==> src/rtl/connect4_pkg.sv <==
// Shared constants and types for the connect4 referee and its move FIFO.
// The status codes match the engine-facing status word.
package connect4_pkg;

    localparam int COLS = 7;
    localparam int ROWS = 6;

    localparam logic [2:0] ST_OK         = 3'd0;
    localparam logic [2:0] ST_COL_FULL   = 3'd1;
    localparam logic [2:0] ST_WRONG_TURN = 3'd2;
    localparam logic [2:0] ST_WIN        = 3'd3;
    localparam logic [2:0] ST_TIE        = 3'd4;

    typedef enum logic [1:0] {
        S_IDLE    = 2'd0,
        S_ISSUE   = 2'd1,
        S_WAIT_RE = 2'd2,
        S_REPORT  = 2'd3
    } ref_state_e;

    typedef struct packed {
        logic       player;
        logic [2:0] col;
    } move_t;

endpackage

==> src/rtl/connect4_referee_move_fifo.sv <==
// Small synchronous FIFO for buffered player moves; head entry is always on dout.
// DEPTH must be a power of two so the pointers wrap naturally.
module move_fifo #(
    parameter int WIDTH = 4,
    parameter int DEPTH = 4
) (
    input  logic             clk,
    input  logic             rst_n,
    input  logic             push,
    input  logic [WIDTH-1:0] din,
    input  logic             pop,
    output logic             full,
    output logic             empty,
    output logic [WIDTH-1:0] dout
);

    localparam int AW = (DEPTH > 1) ? $clog2(DEPTH) : 1;

    logic [WIDTH-1:0] r_mem [DEPTH];
    logic [AW-1:0]    r_wr_ptr;
    logic [AW-1:0]    r_rd_ptr;
    logic [AW:0]      r_count;
    logic             w_push;
    logic             w_pop;

    assign full   = (r_count == (AW+1)'(DEPTH));
    assign empty  = (r_count == '0);
    // A full FIFO refuses pushes even when the same cycle pops.
    assign w_push = push & ~full;
    assign w_pop  = pop & ~empty;
    assign dout   = r_mem[r_rd_ptr];

    always_ff @(posedge clk or negedge rst_n) begin
        if (!rst_n) begin
            r_wr_ptr <= '0;
            r_rd_ptr <= '0;
            r_count  <= '0;
        end else begin
            if (w_push) r_wr_ptr <= r_wr_ptr + AW'(1);
            if (w_pop)  r_rd_ptr <= r_rd_ptr + AW'(1);
            r_count <= r_count + (AW+1)'(w_push) - (AW+1)'(w_pop);
        end
    end

    always_ff @(posedge clk) begin
        if (w_push) r_mem[r_wr_ptr] <= din;
    end

endmodule

==> src/rtl/connect4_referee.sv <==
// Referee in front of the connect4 engine: buffers moves, rejects out-of-turn
// moves locally, runs one engine op/re exchange per legal move and keeps scores.
module connect4_referee
    import connect4_pkg::*;
#(
    parameter int MV_DEPTH = 4,
    parameter int SCORE_W  = 8
) (
    input  logic               clk,
    input  logic               rst_n,
    input  logic               mv_valid,
    output logic               mv_ready,
    input  logic               mv_player_id,
    input  logic [2:0]         mv_col_id,
    input  logic               c4_op_ready,
    output logic               c4_op_valid,
    output logic               c4_op_player_id,
    output logic [2:0]         c4_op_col_id,
    output logic               c4_re_ready,
    input  logic               c4_re_valid,
    input  logic               c4_re_err,
    input  logic               c4_re_is_finished,
    input  logic               c4_re_winner,
    input  logic               c4_re_tie,
    output logic               st_valid,
    input  logic               st_ready,
    output logic [2:0]         st_code,
    output logic               st_player,
    output logic               turn,
    output logic [SCORE_W-1:0] wins0,
    output logic [SCORE_W-1:0] wins1,
    output logic [SCORE_W-1:0] ties,
    output logic [SCORE_W-1:0] games
);

    function automatic logic [SCORE_W-1:0] sat_inc(input logic [SCORE_W-1:0] v);
        return (&v) ? v : v + SCORE_W'(1);
    endfunction

    ref_state_e         r_state, w_state_nxt;
    move_t              r_mv, w_mv_nxt;
    logic               r_op_valid, w_op_valid_nxt;
    logic               r_re_ready, w_re_ready_nxt;
    logic               r_st_valid, w_st_valid_nxt;
    logic [2:0]         r_st_code, w_st_code_nxt;
    logic               r_st_player, w_st_player_nxt;
    logic               r_turn, w_turn_nxt;
    logic               r_first, w_first_nxt;
    logic [SCORE_W-1:0] r_wins0, w_wins0_nxt;
    logic [SCORE_W-1:0] r_wins1, w_wins1_nxt;
    logic [SCORE_W-1:0] r_ties, w_ties_nxt;
    logic [SCORE_W-1:0] r_games, w_games_nxt;

    logic  w_full;
    logic  w_empty;
    logic  w_pop;
    move_t w_head;

    move_fifo #(
        .WIDTH ($bits(move_t)),
        .DEPTH (MV_DEPTH)
    ) u_fifo (
        .clk   (clk),
        .rst_n (rst_n),
        .push  (mv_valid),
        .din   ({mv_player_id, mv_col_id}),
        .pop   (w_pop),
        .full  (w_full),
        .empty (w_empty),
        .dout  (w_head)
    );

    always_comb begin
        w_state_nxt     = r_state;
        w_mv_nxt        = r_mv;
        w_op_valid_nxt  = r_op_valid;
        w_re_ready_nxt  = r_re_ready;
        w_st_valid_nxt  = r_st_valid;
        w_st_code_nxt   = r_st_code;
        w_st_player_nxt = r_st_player;
        w_turn_nxt      = r_turn;
        w_first_nxt     = r_first;
        w_wins0_nxt     = r_wins0;
        w_wins1_nxt     = r_wins1;
        w_ties_nxt      = r_ties;
        w_games_nxt     = r_games;
        w_pop           = 1'b0;
        case (r_state)
            S_IDLE: begin
                if (!w_empty) begin
                    w_pop    = 1'b1;
                    w_mv_nxt = w_head;
                    if (w_head.player == r_turn) begin
                        w_op_valid_nxt = 1'b1;
                        w_state_nxt    = S_ISSUE;
                    end else begin
                        w_st_valid_nxt  = 1'b1;
                        w_st_code_nxt   = ST_WRONG_TURN;
                        w_st_player_nxt = w_head.player;
                        w_state_nxt     = S_REPORT;
                    end
                end
            end
            S_ISSUE: begin
                if (r_op_valid && c4_op_ready) begin
                    w_op_valid_nxt = 1'b0;
                    w_re_ready_nxt = 1'b1;
                    w_state_nxt    = S_WAIT_RE;
                end
            end
            S_WAIT_RE: begin
                if (r_re_ready && c4_re_valid) begin
                    w_re_ready_nxt  = 1'b0;
                    w_st_valid_nxt  = 1'b1;
                    w_st_player_nxt = r_mv.player;
                    w_state_nxt     = S_REPORT;
                    if (c4_re_err) begin
                        // Turn is kept so the same player retries another column.
                        w_st_code_nxt = ST_COL_FULL;
                    end else if (c4_re_is_finished) begin
                        w_first_nxt = ~r_first;
                        w_turn_nxt  = ~r_first;
                        w_games_nxt = sat_inc(r_games);
                        if (c4_re_tie) begin
                            w_st_code_nxt = ST_TIE;
                            w_ties_nxt    = sat_inc(r_ties);
                        end else begin
                            w_st_code_nxt = ST_WIN;
                            if (c4_re_winner) w_wins1_nxt = sat_inc(r_wins1);
                            else              w_wins0_nxt = sat_inc(r_wins0);
                        end
                    end else begin
                        w_st_code_nxt = ST_OK;
                        w_turn_nxt    = ~r_turn;
                    end
                end
            end
            S_REPORT: begin
                if (r_st_valid && st_ready) begin
                    w_st_valid_nxt = 1'b0;
                    w_state_nxt    = S_IDLE;
                end
            end
            default: w_state_nxt = S_IDLE;
        endcase
    end

    always_ff @(posedge clk or negedge rst_n) begin
        if (!rst_n) begin
            r_state     <= S_IDLE;
            r_mv        <= '0;
            r_op_valid  <= 1'b0;
            r_re_ready  <= 1'b0;
            r_st_valid  <= 1'b0;
            r_st_code   <= ST_OK;
            r_st_player <= 1'b0;
            r_turn      <= 1'b0;
            r_first     <= 1'b0;
            r_wins0     <= '0;
            r_wins1     <= '0;
            r_ties      <= '0;
            r_games     <= '0;
        end else begin
            r_state     <= w_state_nxt;
            r_mv        <= w_mv_nxt;
            r_op_valid  <= w_op_valid_nxt;
            r_re_ready  <= w_re_ready_nxt;
            r_st_valid  <= w_st_valid_nxt;
            r_st_code   <= w_st_code_nxt;
            r_st_player <= w_st_player_nxt;
            r_turn      <= w_turn_nxt;
            r_first     <= w_first_nxt;
            r_wins0     <= w_wins0_nxt;
            r_wins1     <= w_wins1_nxt;
            r_ties      <= w_ties_nxt;
            r_games     <= w_games_nxt;
        end
    end

    assign mv_ready        = ~w_full;
    assign c4_op_valid     = r_op_valid;
    assign c4_op_player_id = r_mv.player;
    assign c4_op_col_id    = r_mv.col;
    assign c4_re_ready     = r_re_ready;
    assign st_valid        = r_st_valid;
    assign st_code         = r_st_code;
    assign st_player       = r_st_player;
    assign turn            = r_turn;
    assign wins0           = r_wins0;
    assign wins1           = r_wins1;
    assign ties            = r_ties;
    assign games           = r_games;

endmodule

==> config.mk <==
export PLATFORM = asap7
export DESIGN_NAME = connect4_referee
export DESIGN_NICKNAME = d
export VERILOG_FILES = /design/src/rtl/connect4_pkg.sv /design/src/rtl/connect4_referee_move_fifo.sv /design/src/rtl/connect4_referee.sv
export SDC_FILE = /design/constraint.sdc
export NUM_CORES = 1
export LEC_CHECK = 0
export BUFFER_PORTS_ARGS = -buffer_cell BUFx2_ASAP7_75t_R
export CORE_AREA = 1 1 11.8 12
export CORNER = WC
export CTS_CLUSTER_DIAMETER = 40
export DETAILED_ROUTE_END_ITERATION = 10
export DIE_AREA = 0 0 12.8 13
export GPL_ROUTABILITY_DRIVEN = 1
export PLACE_DENSITY = 0.75
export SLEW_MARGIN = 15
export SYNTH_ARGS = -nofsm -noshare
export SYNTH_HDL_FRONTEND = slang
export SYNTH_SLANG_ARGS = --single-unit
==> constraint.sdc <==
# times in ps, capacitances in fF
create_clock -name clk -period 510 [get_ports clk]
set_input_delay 102 -clock clk [delete_from_list [all_inputs] [get_ports clk]]
set_output_delay 102 -clock clk [all_outputs]
set_load 0.5 [all_outputs]
==> results of run 1 <==
[worst max-delay path, delay by kind of cell (launching register included)]
family / cells / cell delay (ps)
AND/OR/NAND/NOR: 4 / 295
flip-flops: 1 / 119
XOR/XNOR: 1 / 22
buffers and inverters: 1 / 23
[cell usage in the layout, fill, tap and decap left out]
cell type and count:
AOI21x1 10, XOR2x2 1, FAx1 1, NOR2x2 1, NOR2x1 21, NAND2x1 24
BUFx10 2, OA21x2 12, INVx1 66, OR2x2 5, AND2x2 16, INVx3 1
AND3x1 10, INVx4 2, OR5x1 4, DFFHQNx1 16, DFFASRHQNx1 54, NOR3x1 2
AO21x1 22, NAND3x1 1, AOI211x1 1, OA211x2 6, AO221x1 2, TIEHIx1 54
BUFx3 1, XNOR2x1 4, XNOR2x2 18, AOI22x1 2, OR4x1 13, OR3x1 20
OAI21x1 9, BUFx4 9, AND4x1 7, BUFx2 71
[final cells by class]
cell class              count  area [µm²]  area share
flip-flops and latches     70        25.1       0.406
multi-input cells         212        22.3       0.361
repair buffers             69        5.04      0.0815
inverters                  67        2.97      0.0481
tie cells                  54        2.36      0.0382
well taps                  80        2.33      0.0377
clock buffers              14        1.55      0.0250
clock inverters             2       0.160     0.00259
[sequential cells by signal (all words and copies together), names as in the netlist, 3 cells and up]
name,flops
c4_op_col_id,3
st_code,3
wins1,8
u_fifo.r_count,3
games,8
u_fifo.r_mem,16
ties,8
wins0,8
[power by group]
part           leakage (nW)  internal, mW  switching (mW)  total (mW)
clock                  28.6        0.0434          0.0434      0.0869
combinational           486       0.00471         0.00759      0.0128
sequential              187         0.102         0.00167       0.104
[logic make-up after synthesis]
logic type | Yosys count
adders and majority gates | 1
xor gates and xnor gates | 23
and+or+nand+nor | 124
DFF | 70
AOI/OAI and AO/OA | 64
buffers and inverters | 77
other | 1
[through the flow]
| step | cell area [µm²] | power, mW | setup WS, ps | cells | hold slack [ps] |
|---|---|---|---|---|---|
| after floorplan | 53.7 | 0.113 | 11.8 | 413 | 73.8 |
| after global placement | 60.2 | 0.119 | 22.6 | 552 | 84.8 |
| after detailed placement | 60.2 | 0.119 | 19.0 | 552 | 85.4 |
| after CTS | 61.9 | 0.205 | 21.5 | 568 | 45.0 |
| after global routing | 61.9 | 0.209 | 9.95 | 568 | 40.9 |
| final | 61.9 | 0.203 | 20.7 | 568 | 48.0 |
[worst min-delay path by stage]
stage | startpoint | endpoint | slack, ps | cells after the start
6_report | mv_col_id[2] | u_fifo.r_mem[2][2]$_DFFE_PP_ | 48 | 2
5_1_grt | mv_col_id[0] | u_fifo.r_mem[1][0]$_DFFE_PP_ | 41 | 2
4_1_cts | mv_col_id[2] | u_fifo.r_mem[2][2]$_DFFE_PP_ | 45 | 2
3_5_place_dp | st_player$_DFFE_PN0P_ | st_player$_DFFE_PN0P_ | 85 | 1
3_3_place_gp | st_player$_DFFE_PN0P_ | st_player$_DFFE_PN0P_ | 85 | 1
2_1_floorplan | rst_n | c4_op_col_id[0]$_DFFE_PN0P_ | 74 | 0
[routing by layer]
layer	part of all wire	vias to the layer above	global-route usage
M1	-	1353	-
M2	0.37	1909	0.151
M3	0.50	169	0.136
M4	0.092	37	0.0235
M5	0.032	0	0.0236
M6	0	0	0
M7	0	-	0
==> impl_table.tex, run 1 <==
\begin{tabular}{lr}
\hline
Metric & Value \\
\hline
\multicolumn{2}{l}{\textbf{Synth}} \\
\quad Flip-flop and latch count after synthesis & 70 \\
\quad Most frequent cells after synthesis & INVx1 (66), DFFASRHQNx1 (54), NAND2x1 (24), AO21x1 (22), NOR2x1 (22) \\
\quad Area share of and/or/nand/nor cells after synthesis & 0.224 \\
\quad Post-Synthesis Mean Instance Area & 0.142 µm² \\
\quad Cell type with the largest total area after synthesis & DFFASRHQNx1 \\
\quad Distinct cells, synth & 30 \\
\quad Cell types occupying the most area after synthesis & DFFASRHQNx1 (40\%), DFFHQNx1 (9.1\%), INVx1 (5.6\%) \\
\quad Yosys warnings & 1 \\
\quad Register area share after synthesis & 0.490 \\
\quad Cell area after synthesis & about 51 µm² \\
\quad Post-synthesis compound-gate area fraction & 0.133 \\
\quad Combinational family with the most area after synthesis & simple AND/OR/NAND/NOR gates \\
\quad Syn Inst Count & 360 \\
\quad Arithmetic-cell share of the synthesized area counting full adders, half adders and majority gates & 0.00398 \\
\quad Async set-reset flop share out of synthesis & 0.771 \\
\quad Post-synth top flop & DFFASRHQNx1 \\
\quad Most frequent cell after synthesis & INVx1 \\
\quad Post-synthesis xor/xnor area fraction & 0.0731 \\
\quad Area share of the largest cell type after synthesis & 0.399 \\
\multicolumn{2}{l}{\textbf{Min path}} \\
\quad Class of the worst hold path & in2reg \\
\multicolumn{2}{l}{\textbf{Global routing}} \\
\quad Wire length of the first global-routing pass & $\sim$1.5 mm \\
\quad Largest net degree at the start of global routing & 55 \\
\quad Vias in the first global route & 3256 \\
\quad Combined global-route utilization of all metal layers & 0.0679 \\
\quad Grt ovf & 0 \\
\multicolumn{2}{l}{\textbf{Clock network}} \\
\quad \# hold bufs at CTS & 0 \\
\quad Worst-path clk slew & 33 ps \\
\quad Skew-Pair Late Insertion Delay & between 80 and 90 ps \\
\quad Resized cells post-CTS & 0 \\
\quad Number of buffers created by CTS & 9 \\
\quad Clock tree root buffer cell & BUFx4 \\
\quad Deepest clock path buffer count & 2 \\
\quad Number of buffers added for setup after CTS & 0 \\
\quad TritonCTS clock tree & built \\
\quad Number of levels in the clock H-tree & 3 \\
\quad Clock Sinks & 70 \\
\multicolumn{2}{l}{\textbf{Pwr}} \\
\quad Standby leakage power & between 700 and 800 nW \\
\quad Largest voltage drop on the vdd net & 0.00155 V \\
\quad Power per unit of standard cell area & between 3000 and 4000 mW/mm² \\
\multicolumn{2}{l}{\textbf{Worst setup path}} \\
\quad Capturing instance or port of the critical path & wins0[4]\$\_DFFE\_PN0P\_ \\
\quad Number of cells on the worst reg-to-reg path & 6 \\
\quad Data required time of the critical path & around 570 ps \\
\quad Worst reg2reg setup slack & 21 ps \\
\quad Terminus of the critical flop-to-flop path & wins0[4]\$\_DFFE\_PN0P\_ \\
\quad Max stage delay cell, worst path & DFFASRHQNx1 \\
\quad Sequence of cells on the critical path & INVx4, OR4x1, OR3x1, OR2x2, OR5x1, XNOR2x1 \\
\quad Source of the worst register-to-register timing path & r\_state[0]\$\_DFFE\_PN0P\_ \\
\quad Class of the most critical setup path & reg2reg \\
\quad Type of destination of the critical path & flip-flop \\
\quad Signal arrival time at the worst endpoint & about 550 ps \\
\quad Launching instance or port of the critical path & r\_state[0]\$\_DFFE\_PN0P\_ \\
\quad Maximum fanout count along the critical path & 8 \\
\quad Worst path max stage delay & roughly 120 ps \\
\quad CP Launch Type & flip-flop \\
\multicolumn{2}{l}{\textbf{Timing}} \\
\quad Min cycle time layout & 489 ps \\
\quad Headroom to the max-slew limit & 0.214 \\
\quad Layout Skew & between 5 and 6 ps \\
\quad \# setup viols final & 0 \\
\quad Unrepaired setup endpoints after global routing & false \\
\quad Crit share post-route & 0.959 \\
\quad Final number of hold-violating endpoints & 0 \\
\quad Actual transition at the worst max-transition pin & 251 ps \\
\quad Sum Neg Setup Slack & 0 ps \\
\quad Pins Over Slew Limit & 0 \\
\quad Achievable clock frequency & roughly 2000 MHz \\
\multicolumn{2}{l}{\textbf{Route}} \\
\quad Number of routed nets with antenna violations & 0 \\
\quad Routed wl M3 & 438 µm \\
\quad M2 wire length & 329 µm \\
\quad Length of the first detailed-routing pass in iterations & 2 \\
\quad Total length of routed wires & 878 µm \\
\quad Number of vias in the routed layout & about 3500 \\
\quad M4 wire length & 81 µm \\
\quad Vias/cell & $\sim$6.1 \\
\quad Initial detailed-routing violation count & 38 \\
\quad DRC violation count after routing & 0 \\
\quad Detail-routed net length per standard cell & 1.55 µm \\
\multicolumn{2}{l}{\textbf{Floorplan}} \\
\quad Site row count & 40 \\
\quad Initial cell density of the core & 0.442 \\
\quad Die outline area & 166 µm² \\
\quad I/O pins & 59 \\
\quad Core outline area & about 120 µm² \\
\quad Die height & around 13 µm \\
\quad Width of the chip & 12.8 µm \\
\multicolumn{2}{l}{\textbf{Final layout}} \\
\quad Count of antenna diodes in the layout & 0 \\
\quad Area growth syn-to-layout & 20.6\% \\
\quad Core occupancy in the finished layout & 0.533 \\
\quad FILL cells & 605 \\
\quad Net count reported at finish & 498 \\
\quad Share of layout cells above drive strength 1 & 0.297 \\
\multicolumn{2}{l}{\textbf{Placed design}} \\
\quad HPWL after DPL & roughly 690 µm \\
\quad Count of buffers inserted at the top-level ports & 58 \\
\quad Weighted congestion at the end of routability-driven global placement & 0.530 \\
\multicolumn{2}{l}{\textbf{Run}} \\
\quad Max-cap violation count & 0 \\
\multicolumn{2}{l}{\textbf{Run status}} \\
\quad Run status & completed \\
\hline
\end{tabular}
Power figures use the tool's default switching activity.
==> inputs of run 2 (changes only) <==
Settings changed: ABC_AREA set to 1, CORE_AREA 1 1 11.8 12 to 1 1 12.8 13, DIE_AREA 0 0 12.8 13 to 0 0 13.8 14, PLACE_DENSITY 0.75 to 0.74.
==> run 2 against run 1 <==
Against the previous run: critical path type unchanged; largest power group is now combinational logic; power grew to 2.8 times the previous value; sequential power increased by 98%; global-route usage down 0.11 points; highest routed layer unchanged; synthesized area up 19%.
==> impl_table.tex, run 2 <==
\begin{tabular}{lr}
\hline
Metric & Value \\
\hline
\multicolumn{2}{l}{\textbf{Synth}} \\
\quad Flip-flop and latch count after synthesis & 70 \\
\quad Syn Inst Count & between 400 and 500 \\
\quad Yosys warnings & 1 \\
\quad Most frequent cells after synthesis & NAND2x1 (68), INVx1 (57), DFFASRHQNx1 (54), NOR2x1 (45), AOI21x1 (31) \\
\quad Distinct cells, synth & 36 \\
\quad Cell types occupying the most area after synthesis & DFFASRHQNx1 (33\%), NAND2x1 (9.7\%), DFFHQNx1 (7.6\%) \\
\quad Async set-reset flop share out of synthesis & 0.771 \\
\quad Register area share after synthesis & 0.411 \\
\quad Cell type with the largest total area after synthesis & DFFASRHQNx1 \\
\quad Post-synth top flop & DFFASRHQNx1 \\
\quad Cell area after synthesis & 61.2 µm² \\
\quad Most frequent cell after synthesis & NAND2x1 \\
\quad Area share of the largest cell type after synthesis & 0.334 \\
\quad Post-Synthesis Mean Instance Area & 0.137 µm² \\
\multicolumn{2}{l}{\textbf{Timing}} \\
\quad \# setup viols final & 0 \\
\quad Min cycle time layout & $\sim$450 ps \\
\quad Final number of hold-violating endpoints & 0 \\
\quad Worst hold slack & between 40 and 50 ps \\
\quad Layout Skew & approximately 5.8 ps \\
\quad Pins Over Slew Limit & 0 \\
\quad Sum Neg Setup Slack & 0 ps \\
\quad Actual transition at the worst max-transition pin & between 200 and 250 ps \\
\quad Headroom to the max-slew limit & 0.270 \\
\quad Achievable clock frequency & about 2200 MHz \\
\quad Unrepaired setup endpoints after global routing & false \\
\quad Crit share post-route & 0.884 \\
\multicolumn{2}{l}{\textbf{Route}} \\
\quad Length of the first detailed-routing pass in iterations & 4 \\
\quad M4 wire length & between 50 and 60 µm \\
\quad M2 wire length & 388 µm \\
\quad Routed wl M3 & $\sim$500 µm \\
\quad Detail-routed net length per standard cell & roughly 1.5 µm \\
\quad Vias/cell & between 5 and 6 \\
\quad Number of routed nets with antenna violations & 0 \\
\quad Number of vias in the routed layout & 3904 \\
\quad DRC violation count after routing & 0 \\
\quad Initial detailed-routing violation count & 43 \\
\quad Total length of routed wires & just under 1 mm \\
\multicolumn{2}{l}{\textbf{Placed design}} \\
\quad Placed Instance Area & 69.9 µm² \\
\quad Count of buffers inserted at the top-level ports & just under 60 \\
\quad HPWL after DPL & 801 µm \\
\quad Weighted congestion at the end of routability-driven global placement & between 0.5 and 0.6 \\
\multicolumn{2}{l}{\textbf{Final layout}} \\
\quad Share of layout cells above drive strength 1 & 0.304 \\
\quad Area growth syn-to-layout & 17.5\% \\
\quad Area of the multi-input gates & 31.5 µm² \\
\quad Register with the highest flop count & u\_fifo.r\_mem \\
\quad Largest register FFs & 16 \\
\quad Count of antenna diodes in the layout & 0 \\
\quad FILL cells & around 730 \\
\quad Most common cell after layout, fill and taps aside & NAND2x1 \\
\quad Final instance area & 71.9 µm² \\
\quad Net count reported at finish & roughly 580 \\
\quad Sequential cell area & between 20 and 30 µm² \\
\quad Most frequent cells in the layout & NAND2x1 (68), BUFx2 (61), INVx1 (57), DFFASRHQNx1 (54), TIEHIx1 (54) \\
\multicolumn{2}{l}{\textbf{Run}} \\
\quad Max-cap violation count & 0 \\
\multicolumn{2}{l}{\textbf{Global routing}} \\
\quad Vias in the first global route & 3756 \\
\quad Grt ovf & 0 \\
\quad Combined global-route utilization of all metal layers & 0.0668 \\
\quad Largest net degree at the start of global routing & 50 \\
\quad Wire length of the first global-routing pass & 1.67 mm \\
\multicolumn{2}{l}{\textbf{Clock network}} \\
\quad Clock Sinks & 70 \\
\quad Worst-path clk slew & around 36 ps \\
\quad Number of levels in the clock H-tree & 3 \\
\quad TritonCTS clock tree & built \\
\quad Number of buffers added for setup after CTS & 0 \\
\quad Resized cells post-CTS & 0 \\
\quad Clock tree root buffer cell & BUFx4 \\
\quad \# hold bufs at CTS & 0 \\
\quad Number of buffers created by CTS & 9 \\
\quad Deepest clock path buffer count & 2 \\
\quad Skew-Pair Late Insertion Delay & 92 ps \\
\multicolumn{2}{l}{\textbf{Worst setup path}} \\
\quad Worst path max stage delay & between 100 and 150 ps \\
\quad Data required time of the critical path & 573 ps \\
\quad Max stage delay cell, worst path & DFFASRHQNx1 \\
\quad Critical Path Most Common Cell & NAND2x2 \\
\quad Worst reg2reg setup slack & slightly below 60 ps \\
\quad Class of the most critical setup path & reg2reg \\
\quad Type of destination of the critical path & flip-flop \\
\quad Maximum fanout count along the critical path & 5 \\
\quad CP Launch Type & flip-flop \\
\quad Sequence of cells on the critical path & AND2x2, NAND2x2, INVx4, NAND2x2, OA21x2, NOR2x1, FAx1, INVx1 \\
\quad Signal arrival time at the worst endpoint & approximately 510 ps \\
\multicolumn{2}{l}{\textbf{Pwr}} \\
\quad Power dissipated by switching net loads & around 230 µW \\
\quad Sequential share of power & 0.357 \\
\quad Clock network fraction of total power & 0.172 \\
\quad Power Internal & roughly 350 µW \\
\quad Largest voltage drop on the vdd net & between 0.002 and 0.0025 V \\
\quad Power per unit of standard cell area & 8030 mW/mm² \\
\quad Power Total & 578 µW \\
\quad Standby leakage power & $\sim$730 nW \\
\quad Combinational group share of total power & 0.471 \\
\quad Sw frac & 0.393 \\
\multicolumn{2}{l}{\textbf{Run status}} \\
\quad Run status & completed \\
\multicolumn{2}{l}{\textbf{Floorplan}} \\
\quad Die height & between 10 and 15 µm \\
\quad Width of the chip & around 14 µm \\
\quad I/O pins & 59 \\
\quad Die outline area & just under 200 µm² \\
\quad Initial cell density of the core & 0.438 \\
\quad Core outline area & 140 µm² \\
\quad Site row count & 44 \\
\multicolumn{2}{l}{\textbf{Min path}} \\
\quad Class of the worst hold path & in2reg \\
\hline
\end{tabular}
## run 2: area by class of cell
class | count | share of cell area
tie cells | 54 | 0.0328
clock buffers | 12 | 0.0231
flip-flops and latches | 70 | 0.350
well taps | 88 | 0.0357
multi-input cells | 292 | 0.438
clock inverters | 4 | 0.00446
inverters | 78 | 0.0537
repair buffers | 62 | 0.0631
## run 2: cells by family (layout without fill, tap and decap cells)
family	Yosys count	after routing	share of synthesized area
AND/OR/NAND/NOR	168	168	0.270
adder cells (fa/ha/maj)	1	1	0.00333
other	1	54	0.000715
buffers and inverters	84	156	0.0746
XOR/XNOR	23	23	0.0610
AO/OA/AOI/OAI	100	100	0.180
flip-flops	70	70	0.411
## run 2: stage by stage
stage	util	std cells	setup slack, ps
after global placement	0.500	644	70.8
final	0.514	660	59.3
after detailed placement	0.500	644	62.8
after CTS	0.514	660	57.4
after floorplan	-	500	54.7
after global routing	0.514	660	42.1
## run 2: per-layer routing
layer	vias to the layer above	track usage	share of wire
M2	2150	0.139	0.39
M4	46	0.0222	0.060
M7	-	0	0
M1	1573	-	-
M5	0	0.0304	0.047
M3	135	0.136	0.50
M6	0	0	0
## run 2: path summary, 6_finish.rpt
path / to / depth (start not counted) / startpoint
setup / recovery: u_fifo.r_count[1]$_DFF_PN0_ / 8 / r_state[0]$_DFFE_PN0P_
hold / removal: turn$_DFFE_PN0P_ / 3 / c4_re_is_finished
setup reg to reg: u_fifo.r_count[1]$_DFF_PN0_ / 8 / r_state[0]$_DFFE_PN0P_
hold reg to reg: c4_op_col_id[1]$_DFFE_PN0P_ / 1 / c4_op_col_id[1]$_DFFE_PN0P_
max in group asynchronous: c4_op_col_id[0]$_DFFE_PN0P_ / 2 / rst_n
min in group asynchronous: u_fifo.r_wr_ptr[0]$_DFFE_PN0P_ / 1 / rst_n
## run 2: power by group through the flow
| stage | Clock (mW) | Sequential, mW | Combinational (mW) |
|---|---|---|---|
| after floorplan | 0 | 0.204 | 0.238 |
| after global placement | 0 | 0.209 | 0.270 |
| after detailed placement | 0 | 0.210 | 0.274 |
| after CTS | 0.101 | 0.206 | 0.275 |
| after global routing | 0.105 | 0.209 | 0.288 |
| final | 0.0994 | 0.206 | 0.272 |
## run 2: critical path: cells and delay by family, from the launching register on
family / cells / cell delay, ps
simple gates: 4 / 136
flops: 1 / 128
fa+ha+maj: 1 / 73
compound gates: 1 / 45
buf+inv: 2 / 38
==> inputs of run 3 (changes only) <==
Settings changed: CORE_AREA 1 1 12.8 13 to 1 1 13 13.2, DIE_AREA 0 0 13.8 14 to 0 0 14 14.2, PLACE_DENSITY 0.74 to 0.73, SYNTH_HIERARCHICAL set to 1, SYNTH_MINIMUM_KEEP_SIZE set to 0.
==> run 3 against run 2 <==
Against the previous run: first-iteration DRC count rose by 140%; sequential share of layout area shrank 1.0 points; sequential cell count stayed put; via count rose by 5.5%; combinational power is 8.1% higher; sequential power increased by 2%; synthesized cell count is 2.9% higher; hold slack worse by 4.0 ps.
==> impl_table.tex, run 3 <==
\begin{tabular}{lr}
\hline
Metric & Value \\
\hline
\multicolumn{2}{l}{\textbf{Timing}} \\
\quad \# setup viols final & 0 \\
\quad Layout Skew & approximately 6.3 ps \\
\quad PnR worst setup slack & 26.9 ps \\
\quad Unrepaired setup endpoints after global routing & false \\
\quad Crit share post-route & 0.947 \\
\quad Worst hold slack & $\sim$38 ps \\
\quad Achievable clock frequency & roughly 2100 MHz \\
\quad Actual transition at the worst max-transition pin & between 200 and 250 ps \\
\quad Pins Over Slew Limit & 0 \\
\quad Min cycle time layout & roughly 480 ps \\
\quad Headroom to the max-slew limit & 0.369 \\
\quad Final number of hold-violating endpoints & 0 \\
\quad Sum Neg Setup Slack & 0 ps \\
\multicolumn{2}{l}{\textbf{Synth}} \\
\quad Flip-flop and latch count after synthesis & 70 \\
\quad Async set-reset flop share out of synthesis & 0.771 \\
\quad Most frequent cells after synthesis & INVx1 (87), OAI21x1 (80), DFFASRHQNx1 (54), NAND2x1 (54), NOR2x1 (35) \\
\quad Area share of the largest cell type after synthesis & 0.326 \\
\quad Area share of and/or/nand/nor cells after synthesis & 0.239 \\
\quad Post-synthesis compound-gate area fraction & 0.208 \\
\quad Post-synthesis xor/xnor area fraction & 0.0742 \\
\quad Arithmetic-cell share of the synthesized area counting full adders, half adders and majority gates & 0.00325 \\
\quad Cell type with the largest total area after synthesis & DFFASRHQNx1 \\
\quad Post-synth top flop & DFFASRHQNx1 \\
\quad Post-Synthesis Mean Instance Area & 0.137 µm² \\
\quad Combinational family with the most area after synthesis & simple AND/OR/NAND/NOR gates \\
\quad Distinct cells, synth & 31 \\
\quad Most frequent cell after synthesis & INVx1 \\
\quad Register area share after synthesis & 0.400 \\
\quad Cell types occupying the most area after synthesis & DFFASRHQNx1 (33\%), OAI21x1 (15\%), NAND2x1 (7.5\%) \\
\quad Yosys warnings & 33 \\
\quad Syn Inst Count & 460 \\
\quad Cell area after synthesis & $\sim$63 µm² \\
\multicolumn{2}{l}{\textbf{Clock network}} \\
\quad Worst-path clk slew & between 30 and 40 ps \\
\quad Number of levels in the clock H-tree & 3 \\
\quad \# hold bufs at CTS & 0 \\
\quad Skew-Pair Late Insertion Delay & roughly 93 ps \\
\quad Clock Sinks & 70 \\
\quad Number of buffers created by CTS & 9 \\
\quad Resized cells post-CTS & 0 \\
\quad Deepest clock path buffer count & 2 \\
\quad TritonCTS clock tree & built \\
\quad Number of buffers added for setup after CTS & 0 \\
\quad Clock tree root buffer cell & BUFx4 \\
\multicolumn{2}{l}{\textbf{Global routing}} \\
\quad Combined global-route utilization of all metal layers & 0.0743 \\
\quad Grt ovf & 0 \\
\quad Largest net degree at the start of global routing & 42 \\
\quad Wire length of the first global-routing pass & about 1.9 mm \\
\quad Vias in the first global route & 4034 \\
\multicolumn{2}{l}{\textbf{Floorplan}} \\
\quad Initial cell density of the core & 0.444 \\
\quad I/O pins & 59 \\
\quad Die height & between 10 and 15 µm \\
\quad Width of the chip & roughly 14 µm \\
\quad Core outline area & $\sim$140 µm² \\
\quad Site row count & 44 \\
\quad Die outline area & 199 µm² \\
\multicolumn{2}{l}{\textbf{Route}} \\
\quad DRC violation count after routing & 0 \\
\quad M4 wire length & 92 µm \\
\quad Number of vias in the routed layout & 4118 \\
\quad M2 wire length & between 400 and 500 µm \\
\quad Routed wl M3 & 540 µm \\
\quad Number of routed nets with antenna violations & 0 \\
\quad DR top layer & M5 \\
\quad Detail-routed net length per standard cell & 1.64 µm \\
\quad Vias/cell & roughly 6.1 \\
\quad Length of the first detailed-routing pass in iterations & 4 \\
\quad Initial detailed-routing violation count & roughly 100 \\
\quad Total length of routed wires & approximately 1.1 mm \\
\multicolumn{2}{l}{\textbf{Placed design}} \\
\quad HPWL after DPL & approximately 900 µm \\
\quad Weighted congestion at the end of routability-driven global placement & between 0.5 and 0.6 \\
\quad Post-placement worst setup slack & 30.8 ps \\
\quad Count of buffers inserted at the top-level ports & 58 \\
\multicolumn{2}{l}{\textbf{Run status}} \\
\quad Run status & completed \\
\multicolumn{2}{l}{\textbf{Pwr}} \\
\quad Power dissipated by switching net loads & 241 µW \\
\quad Standby leakage power & around 730 nW \\
\quad Sequential share of power & 0.350 \\
\quad Sw frac & 0.402 \\
\quad Power Total & 600 µW \\
\quad Largest voltage drop on the vdd net & between 0.002 and 0.0025 V \\
\quad Power per unit of standard cell area & a little over 8000 mW/mm² \\
\quad Power Internal & $\sim$360 µW \\
\quad Clock network fraction of total power & 0.161 \\
\quad Combinational group share of total power & 0.489 \\
\multicolumn{2}{l}{\textbf{Final layout}} \\
\quad Area of the multi-input gates & 33.0 µm² \\
\quad Sequential cell area & approximately 25 µm² \\
\quad Share of layout cells above drive strength 1 & 0.247 \\
\quad Largest register FFs & 16 \\
\quad Most frequent cells in the layout & INVx1 (86), OAI21x1 (80), BUFx2 (64) \\
\quad Count of antenna diodes in the layout & 0 \\
\quad Most common cell after layout, fill and taps aside & INVx1 \\
\quad Register with the highest flop count & u\_fifo/r\_mem \\
\quad Core occupancy in the finished layout & 0.523 \\
\quad FILL cells & between 700 and 800 \\
\quad Net count reported at finish & 600 \\
\quad Area growth syn-to-layout & 17.8\% \\
\multicolumn{2}{l}{\textbf{Min path}} \\
\quad Class of the worst hold path & in2async \\
\multicolumn{2}{l}{\textbf{Worst setup path}} \\
\quad Number of cells on the worst reg-to-reg path & 10 \\
\quad Maximum fanout count along the critical path & 5 \\
\quad Class of the most critical setup path & reg2reg \\
\quad Data required time of the critical path & $\sim$580 ps \\
\quad CP Launch Type & flip-flop \\
\quad Signal arrival time at the worst endpoint & between 500 and 600 ps \\
\quad Type of destination of the critical path & flip-flop \\
\multicolumn{2}{l}{\textbf{Run}} \\
\quad Max-cap violation count & 0 \\
\hline
\end{tabular}
run 3: changes by cell type in the layout (fill, tap and decap cells not counted), moves of 5 or more:
cell	change
NOR2x1	-11
INVx2	-10
NAND3x1	+7
INVx1	+29
OA21x2	-18
NAND2x1	-14
XOR2x2	+6
OAI21x1	+56
AND2x2	-9
AOI21x1	-23
AO21x1	+9
NOR2x2	+5
run 3: metal layers:
layer | vias up | GRT usage
M1 | 1626 | -
M2 | 2267 | 0.163
M3 | 185 | 0.146
M4 | 40 | 0.0265
M5 | 0 | 0.0291
M6 | 0 | 0
M7 | - | 0
run 3: worst paths after layout:
| check | slack (ps) | from | endpoint |
|---|---|---|---|
| setup / recovery | 27 | u_fifo/r_count[0]$_DFF_PN0_ | u_fifo/r_count[2]$_DFF_PN0_ |
| max in group asynchronous | 340 | rst_n | c4_op_col_id[2]$_DFFE_PN0P_ |
| setup reg to reg | 27 | u_fifo/r_count[0]$_DFF_PN0_ | u_fifo/r_count[2]$_DFF_PN0_ |
| hold / removal | 38 | rst_n | wins1[6]$_DFFE_PN0P_ |
| min in group clk | 53 | c4_re_is_finished | turn$_DFFE_PN0P_ |
| hold reg to reg | 87 | c4_op_valid$_DFFE_PN0P_ | c4_op_valid$_DFFE_PN0P_ |
run 3: cells by family (layout without fill, tap and decap cells):
logic type,after synthesis,in the layout
xor gates and xnor gates,29,29
adders and majority gates,1,1
AOI/OAI and AO/OA,119,119
other,2,54
and+or+nand+nor,142,142
DFF,70,70
buffers and inverters,97,175
run 3: power by group through the flow:
stage	Combinational, mW	Sequential (mW)	Clock (mW)
6_report	0.294	0.210	0.0965
5_1_grt	0.312	0.213	0.103
4_1_cts	0.296	0.211	0.0983
3_5_place_dp	0.295	0.214	0
3_3_place_gp	0.291	0.213	0
2_1_floorplan	0.247	0.210	0
run 3: layout make-up:
type	instances	share of cell area
multi-input combinational	291	0.445
sequential	70	0.339
timing repair buffer	66	0.0659
inverter	93	0.0569
tap	88	0.0346
tie	54	0.0319
clock buffer	14	0.0240
clock inverter	2	0.00197
run 3: stage by stage:
step	instances	cell area (µm²)
3_5_place_dp	662	72.2
5_1_grt	678	74.1
3_3_place_gp	662	72.2
2_1_floorplan	512	65.2
4_1_cts	678	74.1
6_report	678	74.1
run 3: critical path, stage by stage, from the launching register on:
cell	delay, ps
DFFASRHQNx1	113
NAND2x2	43
NOR2x2	29
INVx2	24
NAND2x1	19
INVx1	19
OAI21x1	30
XOR2x2	60
AND2x2	33
FAx1	27
XOR2x2	57
